`config.mk`:
```
export PLATFORM = asap7
export DESIGN_NAME = mc_ctrl
export DESIGN_NICKNAME = d
export VERILOG_FILES = /design/src/rtl/mc_ctrl.sv
export SDC_FILE = /design/constraint.sdc
export NUM_CORES = 1
export LEC_CHECK = 0
export BUFFER_PORTS_ARGS = -buffer_cell BUFx2_ASAP7_75t_R
export CORE_MARGIN = 2
export CORE_UTILIZATION = 40
export CORNER = TC
export CTS_CLUSTER_SIZE = 30
export DETAILED_ROUTE_END_ITERATION = 8
export GPL_ROUTABILITY_DRIVEN = 0
export GPL_TIMING_DRIVEN = 1
export HOLD_SLACK_MARGIN = 2.0
export PLACE_DENSITY = 0.86
export SETUP_SLACK_MARGIN = 50.0
export SYNTH_ARGS = -nofsm -noshare
export SYNTH_HDL_FRONTEND = slang
export SYNTH_SLANG_ARGS = --single-unit
```
`constraint.sdc`:
```
# times in ps, capacitances in fF
create_clock -name clk -period 260 [get_ports clk]
set_input_delay 13 -clock clk [delete_from_list [all_inputs] [get_ports clk]]
set_output_delay 13 -clock clk [all_outputs]
set_load 5 [all_outputs]
```
`src/rtl/mc_ctrl.sv`:
```
`default_nettype none
// ---------------------------------------------------------------------------
// mc_ctrl : multi-cycle MIPS sequencer driving the PC/IR/GRF/ALU/memory selects
// Revision: 1.0
// ---------------------------------------------------------------------------
module mc_ctrl #(
   parameter int unsigned RA_IDX = 31
) (
   input  logic        clk,
   input  logic        reset_n,
   input  logic [31:0] instr,
   input  logic        mem_ready,
   input  logic        alu_zero,
   output logic        mem_req,
   output logic        mem_we,
   output logic        mem_addr_sel,
   output logic        ir_write,
   output logic        pc_write,
   output logic [2:0]  next_pc_op,
   output logic        reg_write,
   output logic        a1_op,
   output logic [1:0]  reg_addr_op,
   output logic [2:0]  reg_data_op,
   output logic [2:0]  alu_op,
   output logic [2:0]  alu_b_sel,
   output logic        retire,
   output logic        illegal,
   output logic [2:0]  state
);

   typedef enum logic [2:0] {
      S_IDLE   = 3'd0,
      S_FETCH  = 3'd1,
      S_DECODE = 3'd2,
      S_EXEC   = 3'd3,
      S_MEM    = 3'd4,
      S_WB     = 3'd5
   } state_t;

   state_t state_q, state_d;

   logic [5:0] w_opc;
   logic [5:0] w_fn;
   logic       w_rtype;
   logic       w_add, w_sub, w_sll, w_jr, w_ori, w_lw, w_sw, w_beq, w_lui, w_jal;
   logic       w_legal;

   // Register-field bits and RA_IDX are consumed by the datapath, not here.
   logic       w_unused;
   assign w_unused = ^{instr[25:6], 5'(RA_IDX)};

   assign w_opc   = instr[31:26];
   assign w_fn    = instr[5:0];
   assign w_rtype = (w_opc == 6'h00);
   assign w_add   = w_rtype && (w_fn == 6'h20);
   assign w_sub   = w_rtype && (w_fn == 6'h22);
   assign w_sll   = w_rtype && (w_fn == 6'h00);
   assign w_jr    = w_rtype && (w_fn == 6'h08);
   assign w_ori   = (w_opc == 6'h0D);
   assign w_lw    = (w_opc == 6'h23);
   assign w_sw    = (w_opc == 6'h2B);
   assign w_beq   = (w_opc == 6'h04);
   assign w_lui   = (w_opc == 6'h0F);
   assign w_jal   = (w_opc == 6'h03);
   assign w_legal = w_add | w_sub | w_sll | w_jr | w_ori | w_lw | w_sw |
                    w_beq | w_lui | w_jal;

   logic       w_req, w_we, w_asel, w_irw, w_pcw, w_rw, w_a1, w_ret, w_ill;
   logic [2:0] w_npc, w_rdo, w_aop, w_bsel;
   logic [1:0] w_rao;

   always_comb begin
      state_d = state_q;
      w_req   = 1'b0;
      w_we    = 1'b0;
      w_asel  = 1'b0;
      w_irw   = 1'b0;
      w_pcw   = 1'b0;
      w_npc   = 3'd0;
      w_rw    = 1'b0;
      w_a1    = 1'b0;
      w_rao   = 2'd0;
      w_rdo   = 3'd0;
      w_aop   = 3'd0;
      w_bsel  = 3'd0;
      w_ret   = 1'b0;
      w_ill   = 1'b0;
      case (state_q)
         S_IDLE: state_d = S_FETCH;
         S_FETCH: begin
            w_req = 1'b1;
            if (mem_ready) begin
               w_irw   = 1'b1;
               w_pcw   = 1'b1;
               state_d = S_DECODE;
            end
         end
         S_DECODE: begin
            if (!w_legal) begin
               w_ill   = 1'b1;
               state_d = S_FETCH;
            end else if (w_lui || w_jal) begin
               state_d = S_WB;
            end else begin
               state_d = S_EXEC;
            end
         end
         S_EXEC: begin
            state_d = S_WB;
            if (w_sub) w_aop = 3'd1;
            if (w_ori) begin
               w_aop  = 3'd2;
               w_bsel = 3'd2;
            end
            if (w_lw || w_sw) begin
               w_bsel  = 3'd1;
               state_d = S_MEM;
            end
            if (w_sll) begin
               w_bsel = 3'd3;
               w_a1   = 1'b1;
            end
            if (w_beq) begin
               w_aop   = 3'd3;
               w_pcw   = alu_zero;
               w_npc   = 3'd1;
               w_ret   = 1'b1;
               state_d = S_FETCH;
            end
            if (w_jr) begin
               w_pcw   = 1'b1;
               w_npc   = 3'd3;
               w_ret   = 1'b1;
               state_d = S_FETCH;
            end
         end
         S_MEM: begin
            w_req  = 1'b1;
            w_asel = 1'b1;
            w_we   = w_sw;
            if (mem_ready) begin
               w_ret   = w_sw;
               state_d = w_sw ? S_FETCH : S_WB;
            end
         end
         S_WB: begin
            w_rw    = 1'b1;
            w_ret   = 1'b1;
            state_d = S_FETCH;
            if (w_lw) begin
               w_rao = 2'd1;
               w_rdo = 3'd1;
            end
            if (w_lui) begin
               w_rao = 2'd1;
               w_rdo = 3'd2;
            end
            // Link writes the already-advanced PC while the jump target loads.
            if (w_jal) begin
               w_rao = 2'd2;
               w_rdo = 3'd3;
               w_pcw = 1'b1;
               w_npc = 3'd2;
            end
         end
         default: state_d = S_IDLE;
      endcase
   end

   always_ff @(posedge clk) begin
      if (!reset_n) state_q <= S_IDLE;
      else          state_q <= state_d;
   end

   // Strobes are squashed while reset is held so no write escapes mid-instruction.
   assign mem_req      = reset_n & w_req;
   assign mem_we       = reset_n & w_we;
   assign ir_write     = reset_n & w_irw;
   assign pc_write     = reset_n & w_pcw;
   assign reg_write    = reset_n & w_rw;
   assign retire       = reset_n & w_ret;
   assign illegal      = reset_n & w_ill;
   assign mem_addr_sel = w_asel;
   assign next_pc_op   = w_npc;
   assign a1_op        = w_a1;
   assign reg_addr_op  = w_rao;
   assign reg_data_op  = w_rdo;
   assign alu_op       = w_aop;
   assign alu_b_sel    = w_bsel;
   assign state        = state_q;

endmodule
`default_nettype wire
```
After elaboration in Yosys (flattened, before gate mapping)
Cells that the tools add are included.

word-level totals
  input port bits = 36
  word-level logic and storage cells = 92
  output and inout bits = 26
  register bits after elaboration = 3

operators by class
  bitwise logic cells = 16
  multiplexer cells = 47
  reductions and logical operators = 12
  equal/unequal tests = 16

operator list
  kind                number
  $mux 3              17
  $eq 6x6->1 const B  4
  $mux 1              21
  $eq 6x4->1 const B  3
  $pmux 3 s5          1
  $logic_not 6->1     2
  $mux 2              5
  $or 1x1->1          9
  $and 1x1->1         7
  $eq 3x2->1 const B  2
  $eq 3x3->1 const B  2
  $eq 6x2->1 const B  1
  $eq 6x3->1 const B  1
  $pmux 1 s3          2
  $pmux 3 s2          1
  $logic_and 1x1->1   4
  $ne 2x2->1 const B  2
  $reduce_or 2->1     2
  $eq 3x1->1 const B  1
  $logic_not 3->1     1
  $logic_or 1x1->1    2
  $reduce_and 2->1    1

Longest topological paths before layout
Gate-level depths: netlist of the first run.

  word-level depth = 14
  gate-level depth with buffers = 6
  depth with buffers taken out = 5

Least setup slack after synthesis of the first run
Ideal clock, no wire load.

  path kind = register to output
  start = register state_q[2], in the netlist state[2]
  end = output pc_write
  data required time = 247.0 ps
  arrival time = 232.5 ps
  setup slack = 14.5 ps
  stages on the path, launching flop included = 6
  buffers on the path = 0
  cell sequence = DFFHQNx1 > INVx2 > AND3x1 > AO32x1 > OR3x1 > OA211x2

between the ends
  cells in the longest elaborated chain, start to end = 3
  elaborated cells between the ends (all ways) = 5
  classes of those cells = 3 x eq/ne; 1 x mux; 1 x bitwise

RTL lines
  what                                line  RTL
  start, declared                     40    state_t state_q, state_d;
  start signal, assigned              172   else state_q <= state_d;
  $eq 3x3->1 (tied with other cells)  88    case (state_q)
  $pmux 1 s3 (*)                      88
  $and 1x1->1 (*)                     179   assign pc_write = reset_n & w_pcw;
  end, declared                       18    output logic pc_write,

Every way passes the cells marked *; elsewhere a longest branch is shown, timed or not.

Worst setup path in the final report of the first run
Ends and elaborated chain as after synthesis.

==> results.md, run 1 <==
- Fin. Hold Viols: 0
- GRT Residual Overflow: 0
- H-tree depth: 1
- Height of the die: 8.795 um
- Port bufs: 37
- # rows: 17
- Largest net degree at the start of global routing: 11
- Final setup viols: 2
- CP required: about 250 ps
- Simple-Gate Fraction of Synth Area: 54.04%
- Hpwl dp: 250.4 um
- Synth Area per Inst: 0.09583 um^2
- Clock Sinks: 3
- Status: finished with violations
- Die footprint: approximately 77 um^2
- Most common cell after layout, fill and taps aside: BUFx3
- Distinct cells, synth: 27
- Post-synthesis compound-gate area fraction: 20.29%
- Area growth syn-to-layout: 79.24%
- Unrepaired setup endpoints after global routing: true
- Number of warnings issued by yosys: 1
- Seq/Total Area, Yosys: a little under a tenth
- Fin nets: 191
- Asr flop ratio synth: 0%
- Dominant cells by area after synthesis: AND3x1, DFFHQNx1, OA21x2
- Tmin final: 266.8 ps
- Yosys top cell by area: AND3x1
- Rel. slew slack: between 80% and 90%
- Post-route clock skew: 1.658 ps
- Max FFs per register: 3
- Min-Delay Path Class: input pin to flop
- Leakage: 20.54 nW
- Least-Margin Pin Slew: 46.19 ps
- Worst hold slack: approximately 12 ps
- Post-Syn Instances: 96
- Max VDD drop: 2.341 mV
- First-pass GRT wire length: approximately 480 um
- Placed cells: about 170
- Non-filler cells, final: around 190
- Adder-Cell Fraction of Synth Area: 0%
- Die width: 8.795 um
- Total track usage: approximately 4.7%
- Critical Path Source Type: flop
- Worst-path clk slew: 11 ps
- CP max FO: 5
- Most frequent cells in the layout: BUFx3, BUFx2, BUFx6f
- Arr. time, crit path: 254 ps
- Vias in the first global route: 1069
- Synth Register Bits: 3
- Setup WS post-layout: -6.789 ps
- Clk Latency, worst-skew pair: around 35 ps
- Failing checks: negative setup slack
- Post-CTS Hold Buffers: 0
- Detailed-route via count: 1113
- Clock buffer depth: 2
- CP endpoint kind: output pin
- Prevailing post-synth register cell: DFFHQNx1
- Setup CP Type: flop to output pin
- Vias/cell: 5.920
- Final Power: 0.00007641 W
- Slew Viols, Final: 0
- Syn Std Cell Area: a little over 9 um^2
- Initial Utilization: 42.66%
- Antenna diodes: 0
- Cell Pwr Density: 4634 nW/um^2
- Routed wire length: 329 um
- Starting DRT DRC Count: 25
- Post-route ant nets: 0
- CORE AREA: 21.56 um^2
- Max-cap viol count: 0
- WL/cell: between 1.5 and 2 um
- Share of cells above drive strength 1: about 61%
- Yosys top cell area share: ~11%
- TritonCTS clock tree: done
- Largest family of logic cells by synthesized area: simple AND/OR/NAND/NOR gates
- Post-synthesis xor/xnor area fraction: between 1.5 and 2%
- Root buf cell: BUFx2
- Io pins: 62
- DRC violations left: 0
- CTS Buf Count: 3
- Pre-antenna DRT Iters: 2
- Final Cycle Share: 102.6%
- Max Clock Freq: 3748 MHz
where the power goes:
group	internal [W]	switching (W)	total, W	leakage [nW]
logic	0.0000187	0.0000194	0.0000382	19.6
registers	0.0000145	0.000000793	0.0000153	0.670
clock network	0.0000153	0.00000760	0.0000229	0.273
total	0.0000486	0.0000278	0.0000764	20.5
per-stage QoR:
stage	util (%)	instance area [um^2]	setup TNS [ps]	setup WS, ps
floorplan	-	9.433	0	19.89
global placement	60.38	13.02	0	15.87
detailed placement	60.38	13.02	0	13.92
CTS	69.44	14.97	-16.57	-9.650
global route	76.47	16.49	-31.50	-14.40
finish	76.47	16.49	-11.21	-6.789
final cells by class:
class | instances | area (um^2)
multi-input combinational | 70 | 7.494
timing repair buffer | 58 | 5.934
fill | 117 | 5.074
tap | 34 | 0.9914
sequential | 3 | 0.8748
inverter | 15 | 0.7290
clock buffer | 4 | 0.2916
tie | 4 | 0.1750
synth_stat cells (4+ instances only):
cell type / instances
AND2x2: 6
AND3x1: 12
AND4x1: 5
AO21x1: 5
BUFx2: 6
INVx1: 11
NAND2x1: 4
NOR2x1: 6
OA21x2: 7
OR3x1: 6
per-layer routing:
| metal | up-vias | global-route usage (%) | wire, um |
|---|---|---|---|
| M7 | - | 0 | 0 |
| M6 | 0 | 0 | 0 |
| M5 | 0 | 1.445 | 11 |
| M4 | 19 | 3.487 | 43 |
| M3 | 64 | 9.467 | 161 |
| M2 | 581 | 8.284 | 112 |
| M1 | 449 | - | - |
cells by family (layout without fill, tap and decap cells):
logic type / count (synthesis) / count (layout)
AO/OA/AOI/OAI: 18 / 18
XOR/XNOR: 1 / 1
buffers and inverters: 22 / 77
flip-flops: 3 / 3
other: 1 / 4
AND/OR/NAND/NOR: 51 / 51
worst max-delay path, cell delays in order, from the launching register on:
cell,delay [ps]
DFFHQNx1,66
INVx2,14
AND3x2,21
AO32x1,30
OR3x1,29
OA211x2,36
BUFx6f,21
path summary, 6_finish.rpt:
check / from / end / slack [ps] / cells after the start
setup / recovery: state[2]$_SDFFE_PN0P_ / pc_write / -7 / 6
hold / removal: reset_n / state[2]$_SDFFE_PN0P_ / 12 / 2
setup reg to reg: state[2]$_SDFFE_PN0P_ / state[2]$_SDFFE_PN0P_ / 35 / 7
hold reg to reg: state[2]$_SDFFE_PN0P_ / state[0]$_SDFFE_PN0P_ / 101 / 2
repair_timing:
action | in CTS | in global routing
setup buffers | 9 | 6
endpoints found under the setup margin | 19 | 22
cloned | 0 | 0
pin swaps | 11 | 6
gates resized for setup | 38 | 21
(Power assumes the default switching activity.)
==> run 2, diff against run 1 <==
--- a/config.mk
+++ b/config.mk
@@ -7,15 +7,16 @@
 export LEC_CHECK = 0
 export BUFFER_PORTS_ARGS = -buffer_cell BUFx2_ASAP7_75t_R
 export CORE_MARGIN = 2
-export CORE_UTILIZATION = 40
+export CORE_UTILIZATION = 36
 export CORNER = TC
 export CTS_CLUSTER_SIZE = 30
 export DETAILED_ROUTE_END_ITERATION = 8
 export GPL_ROUTABILITY_DRIVEN = 0
 export GPL_TIMING_DRIVEN = 1
 export HOLD_SLACK_MARGIN = 2.0
-export PLACE_DENSITY = 0.86
+export PLACE_DENSITY = 0.82
 export SETUP_SLACK_MARGIN = 50.0
+export SLEW_MARGIN = 20
 export SYNTH_ARGS = -nofsm -noshare
 export SYNTH_HDL_FRONTEND = slang
 export SYNTH_SLANG_ARGS = --single-unit
==> constraint.sdc (replaced) <==
# times in ps, capacitances in fF
create_clock -name clk -period 218 [get_ports clk]
set_input_delay 10.9 -clock clk [delete_from_list [all_inputs] [get_ports clk]]
set_output_delay 10.9 -clock clk [all_outputs]
set_load 5 [all_outputs]
==> run 2 against run 1 <==
  * The flow still finishes with violations (negative setup slack)
  * Routed wire length increased by 4.9%
  * Worst setup slack worse by 37 ps
  * Non-clock buffer count is 10 higher
  * Die area rose by 6.0%
  * Flip-flop and latch count unchanged
  * Final area increased by 13%
  * Sequential share of layout area is 0.60 points lower
  * Cell count grew 6.4%
  * Global-route usage grew 0.72 points
  * Critical endpoint unchanged
  * Highest routed layer unchanged
==> results.md, run 2 (synthesized netlist as in run 1, its figures left out) <==
- Status: finished with violations
- Failing checks: negative setup slack
- Fin nets: 201 (+5.2%)
- Worst path max stage delay: 60 ps (-6 ps)
- Area growth syn-to-layout: 101.9%
- DRC violations left: 0 (unchanged)
- Clock Sinks: 3 (unchanged)
- WL/cell: 1.725 um (-1.4%)
- CORE AREA: 24.14 um^2 (+12%)
- Worst-path clk slew: 10 ps (about the same)
- # rows: 18 (+1)
- Placement Setup Slack: -8.237 ps (-22.15 ps)
- Final Cycle Share: 120.1%
- Most frequent cells in the layout: BUFx6f, BUFx3, BUFx2
- GRT Residual Overflow: 0 (unchanged)
- Post-route ant nets: 0 (unchanged)
- Max FFs per register: 3 (unchanged)
- Most common cell after layout, fill and taps aside: BUFx6f
- Io pins: 62 (unchanged)
- Pre-antenna DRT Iters: 2 (unchanged)
- Die width: 9.055 um (+3.0%)
- Crit-path cells: INVx3 -> AND3x1 -> AO32x1 -> OR3x1 -> OA211x2 -> BUFx6f
- Filler cell count: 132 (+13%)
- Height of the die: 9.055 um (+3.0%)
- Placed cells: 189 (+12%)
- First-pass GRT wire length: 559 um (+16%)
- Min-Delay Path Class: input pin to flop
- Antenna diodes: 0 (unchanged)
- Clock buffer depth: 2 (unchanged)
- Starting DRT DRC Count: 16 (-36%)
- CTS Buf Count: 3 (unchanged)
- Least-Margin Pin Slew: 42.43 ps (-3.763 ps)
- Worst hold slack: 13.04 ps (+0.6515 ps)
- Post-route clock skew: 1.437 ps (-0.2205 ps)
- CP max FO: 3 (-2)
- Max VDD drop: 4.992 mV (+110%)
- Tmin final: 261.8 ps
- Clk Latency, worst-skew pair: 34 ps (about the same)
- Vias/cell: 5.515 (-6.8%)
- Unrepaired setup endpoints after global routing: true
- Post-CTS Hold Buffers: 0 (unchanged)
- Vias in the first global route: 1194 (+12%)
- Detailed-route via count: 1103 (-0.90%)
- Routed wire length: 345 um (+4.9%)
- Delay-heaviest family, CP: compound AO/OA/AOI/OAI gates
- Share of cells above drive strength 1: 67.68% (+6.6 points)
- CP Buf/Inv Count: 2 (unchanged)
- CP endpoint kind: output pin
- Non-filler cells, final: 200 (+6.4%)
- Hpwl dp: 281.3 um (+12%)
- Arr. time, crit path: 251 ps (-3 ps)
- Port bufs: 37 (unchanged)
- Max Clock Freq: 3819 MHz
- TritonCTS clock tree: done
- CP max stage cell: DFFHQNx1
- CP required: 207 ps (-40 ps)
- Initial Utilization: 38.10% (-4.6 points)
- Setup WS post-layout: -43.83 ps (-37.04 ps)
- Die footprint: 81.99 um^2 (+6.0%)
- Rel. slew slack: 86.74% (+1.2 points)
- Setup CP Type: flop to output pin
- H-tree depth: 1 (unchanged)
- Total track usage: 5.374% (+0.72 points)
- Leakage: 25.14 nW (+22%)
- Fin. Hold Viols: 0 (unchanged)
- Largest net degree at the start of global routing: 11 (unchanged)
- Critical Path Source Type: flop
- Cell Pwr Density: 5256 nW/um^2 (+13%)
- Root buf cell: BUFx2
- Slew Viols, Final: 0 (unchanged)
- Max-cap viol count: 0 (unchanged)
- Final setup viols: 17 (+15)
run 2: worst register-to-register path: stages, from the launching register on:
cell	delay, ps
DFFHQNx1	62
INVx2	13
BUFx3	21
BUFx6f	18
OR3x2	40
BUFx3	24
NOR3x1	11
OA21x2	23
run 2: per-layer routing:
metal  part of all wire [%]  vias to the layer above  track usage [%]  wire [um]
M7                        0                        -                0          0
M6                        0                        0                0          0
M5                      4.1                        0            1.085         14
M4                       14                       22            4.077         50
M3                       52                       72            12.25        179
M2                       29                      540            8.536        101
M1                        -                      469                -          -
run 2: path summary, 6_finish.rpt:
| check | slack [ps] | from | cells after the start | to |
|---|---|---|---|---|
| hold reg to reg | 118 | state[2]$_SDFFE_PN0P_ | 3 | state[0]$_SDFFE_PN0P_ |
| setup reg to reg | -6 | state[2]$_SDFFE_PN0P_ | 7 | state[2]$_SDFFE_PN0P_ |
| setup / recovery | -44 | state[0]$_SDFFE_PN0P_ | 6 | pc_write |
| hold / removal | 13 | mem_ready | 3 | state[0]$_SDFFE_PN0P_ |
run 2: where the power goes:
part           internal [W]  switching (W)  leakage [nW]
Combinational     0.0000278      0.0000251          24.2
Sequential        0.0000174    0.000000830         0.670
Clock             0.0000182     0.00000822         0.273
Total             0.0000634      0.0000342          25.1
run 2: through the flow:
stage                power [W]  setup TNS, ps  util, %  instance area, um^2
global placement    0.00005965         -11.89    62.32                15.05
CTS                 0.00009514         -263.6    74.76                18.05
floorplan           0.00004267         -41.29        -                9.769
detailed placement  0.00006036         -18.06    62.32                15.05
global route         0.0001016         -438.0    76.93                18.57
finish              0.00009763         -304.7    76.93                18.57
run 2: repair_timing:
action,in CTS,in global routing
pin swaps,7,0
setup buffers,5,2
resized for setup,75,5
endpoints found under the setup margin,24,25
gates cloned,0,0
run 2: layout make-up:
type	count	area [um^2]	share of cell area, %
multi-input cells	70	7.786	41.92
inverters	15	0.7436	4.003
tie cells	4	0.1750	0.9419
flip-flops and latches	3	0.8748	4.710
clock buffers	4	0.2916	1.570
well taps	36	1.050	5.651
repair buffers	68	7.655	41.21
==> run 3, diff against run 2 <==
--- a/config.mk
+++ b/config.mk
@@ -5,17 +5,19 @@
 export SDC_FILE = /design/constraint.sdc
 export NUM_CORES = 1
 export LEC_CHECK = 0
+export ABC_AREA = 1
 export BUFFER_PORTS_ARGS = -buffer_cell BUFx2_ASAP7_75t_R
 export CORE_MARGIN = 2
-export CORE_UTILIZATION = 36
+export CORE_UTILIZATION = 40
 export CORNER = TC
 export CTS_CLUSTER_SIZE = 30
 export DETAILED_ROUTE_END_ITERATION = 8
 export GPL_ROUTABILITY_DRIVEN = 0
 export GPL_TIMING_DRIVEN = 1
 export HOLD_SLACK_MARGIN = 2.0
-export PLACE_DENSITY = 0.82
+export PLACE_DENSITY = 0.84
 export SETUP_SLACK_MARGIN = 50.0
+export SKIP_CTS_REPAIR_TIMING = 1
 export SLEW_MARGIN = 20
 export SYNTH_ARGS = -nofsm -noshare
 export SYNTH_HDL_FRONTEND = slang
==> run 3 against run 2 <==
  * The run still ends with negative setup slack unresolved
  * Combinational power is 38% higher
  * First-iteration DRC count is 44% lower
  * Sequential share of layout area hardly changed
  * Utilization is 9.7 points lower
  * Cell count is 4.5% higher
  * Synthesized cell count is 24% higher
==> results.md, run 3 <==
- Final Cycle Share: 112.9% (-7.2 points)
- Final core occ: 67.21% (-9.7 points)
- CORE AREA: 27.70 um^2 (+15%)
- Post-route ant nets: 0 (unchanged)
- Yosys top cell area share: 11.75% (+0.34 points)
- Yosys top cell by area: NOR2x1
- CP max FO: 3 (unchanged)
- Clock network power share: 22.5% (-4.6 points)
- Slew Viols, Final: 0 (unchanged)
- Reg2reg setup slack: -1 ps (+5 ps)
- Clock Sinks: 3 (unchanged)
- CP endpoint kind: output pin
- Critical Path Source Type: flop
- Initial Utilization: 43.00% (+4.9 points)
- Post-Syn Instances: 119 (+24%)
- Arr. time, crit path: 235 ps (-16 ps)
- Hold Path Origin: reset_n
- Clock buffer depth: 2 (unchanged)
- Syn Std Cell Area: 11.91 um^2 (+29%)
- Leakage: 21.60 nW (-14%)
- Die width: 9.457 um (+4.4%)
- Vias in the first global route: 1105 (-7.5%)
- Tmin final: 246.2 ps (-15.67 ps)
- Die footprint: 89.43 um^2 (+9.1%)
- Height of the die: 9.457 um (+4.4%)
- # rows: 19 (+1)
- Routed wire length: 296 um (-14%)
- Cell Pwr Density: 6552 nW/um^2 (+25%)
- First-pass GRT wire length: 467 um (-16%)
- Prevailing post-synth register cell: DFFHQNx1
- Synth Register Bits: 3 (unchanged)
- Clk Latency, worst-skew pair: 35 ps (about the same)
- Hold Path Sink: state[1]$_SDFFE_PN0P_
- Vias/cell: 5.220 (-5.3%)
- Hpwl dp: 268.6 um (-4.5%)
- Final Cell Area: 18.62 um^2 (+0.24%)
- Total track usage: 3.944% (-1.4 points)
- Failing checks: negative setup slack
- Pre-antenna DRT Iters: 4 (+2)
- Port bufs: 37 (unchanged)
- Area growth syn-to-layout: 56.30%
- Largest net degree at the start of global routing: 9 (-2)
- TritonCTS clock tree: done
- Worst hold slack: 18.56 ps (+5.516 ps)
- Flop pwr share: 17.6% (-1.0 points)
- H-tree depth: 1 (unchanged)
- Asr flop ratio synth: 0% (unchanged)
- Root buf cell: BUFx2
- GRT Residual Overflow: 0 (unchanged)
- Io pins: 62 (unchanged)
- Number of warnings issued by yosys: 1 (unchanged)
- Final setup TNS: -187.8 ps (+116.9 ps)
- Most common cell after layout, fill and taps aside: BUFx2
- Dominant cells by area after synthesis: NOR2x1, NAND2x1, AOI21x1
- R2R cell count: 8 (+1)
- Fin. Hold Viols: 0 (unchanged)
- Min-Delay Path Class: input pin to flop
- Antenna diodes: 0 (unchanged)
- Max Clock Freq: 4062 MHz (+6.4%)
- Hold depth: 3 (unchanged)
- Status: finished with violations
- Filler cell count: 159 (+20%)
- Worst-path clk slew: 10 ps (about the same)
- Share of cells above drive strength 1: 54.97% (-13 points)
- List of most frequent post-synthesis cells: INVx1, NOR2x1, NAND2x1, AND3x1, AOI21x1
- Starting DRT DRC Count: 9 (-7)
- CP required: 207 ps (about the same)
- Sw Ratio: 43.23% (+8.2 points)
- Max VDD drop: 3.663 mV (-27%)
- Reg2Reg Launch Point: state[1]$_SDFFE_PN0P_
- Placed Area: 16.56 um^2 (+10%)
- Fin nets: 208 (+3.5%)
- Max-cap viol count: 0 (unchanged)
- Rel. slew slack: 84.34% (-2.4 points)
- Distinct cells, synth: 24 (-11%)
- Detailed-route via count: 1091 (-1.1%)
- WL/cell: 1.416 um (-18%)
- Combinational power share: 59.9% (+5.6 points)
- Internal: 0.00006923 W (+9.1%)
- CTS Buf Count: 3 (unchanged)
- Setup CP Type: flop to output pin
- Seq/Total Area, Yosys: 7.344% (-2.2 points)
- Unrepaired setup endpoints after global routing: true
- Net switching power: 0.00005274 W (+54%)
- Final setup viols: 16 (-1)
- Crit Reg-Reg Endpoint: state[2]$_SDFFE_PN0P_
- DRC violations left: 0 (unchanged)
- Most frequent cells in the layout: BUFx2, BUFx3, INVx1
- Least-Margin Pin Slew: 50.12 ps (+7.695 ps)
- Synth Area per Inst: 0.1001 um^2 (+4.5%)
- Max FFs per register: 3 (unchanged)
- Setup WS post-layout: -28.16 ps (+15.67 ps)
- Post-route clock skew: 1.748 ps (+0.3104 ps)
- Final Power: 0.0001220 W (+25%)
==> run 3: cell types whose count changed after synthesis, sizes merged, moves of 3 or more <==
cell / change
OA211: -3
OR3: -6
NAND3: +4
INV: +9
OA21: -4
AOI21: +7
NAND2: +13
OAI21: +4
NOR2: +14
OR4: -3
AND4: -8
==> run 3: cell families after synthesis <==
logic type	after synthesis	share of synthesized area, %
and+or+nand+nor	63	58.14
buffers and inverters	31	15.42
AOI/OAI and AO/OA	21	18.73
DFF	3	7.344
other	1	0.3672
==> run 3: how the worst max path moves through the flow <==
stage               slack, ps                  start  cells after the start           end
finish                    -28  state[2]$_SDFFE_PN0P_                      7      pc_write
global route              -35  state[2]$_SDFFE_PN0P_                      7      pc_write
CTS                       -33  state[1]$_SDFFE_PN0P_                      6  alu_b_sel[1]
detailed placement          6  state[1]$_SDFFE_PN0P_                      6  alu_b_sel[1]
global placement            6  state[2]$_SDFFE_PN0P_                      7      pc_write
floorplan                  -9  state[2]$_SDFFE_PN0P_                      6      pc_write
==> run 3: cell type report <==
class                   count  area, um^2  share of cell area, %
flip-flops and latches      3      0.8748                  4.699
inverters                  24       1.298                  6.969
repair buffers             52       5.103                  27.41
well taps                  38       1.108                  5.951
multi-input cells          84       9.769                  52.47
tie cells                   4      0.1750                 0.9397
clock buffers               4      0.2916                  1.566
==> run 3: layer usage <==
| layer | vias up | track usage (%) | routed length [um] |
|---|---|---|---|
| M1 | 464 | - | - |
| M2 | 542 | 6.097 | 92 |
| M3 | 59 | 8.684 | 146 |
| M4 | 26 | 2.827 | 34 |
| M5 | 0 | 1.570 | 22 |
| M6 | 0 | 0 | 0 |
| M7 | - | 0 | 0 |
==> run 3: worst max-delay path: stages (launching register included) <==
cell and delay (ps):
DFFHQNx1 64, INVx3 16, AND3x4 29, AND3x4 27, INVx3 7, OA21x2 18
AOI21x1 12, BUFx3 26
==> run 3: power by group through the flow <==
stage / Clock (W) / Sequential (W) / Combinational, W
floorplan: 0 / 0.0000222 / 0.0000450
global placement: 0 / 0.0000218 / 0.0000621
detailed placement: 0 / 0.0000219 / 0.0000629
CTS: 0.0000270 / 0.0000215 / 0.0000631
global route: 0.0000281 / 0.0000217 / 0.0000759
finish: 0.0000274 / 0.0000215 / 0.0000731
==> run 3: metrics by stage <==
step	setup slack (ps)	instances
global placement	6.455	198
detailed placement	5.762	198
floorplan	-9.382	122
finish	-28.16	209
global route	-34.69	209
CTS	-32.69	202
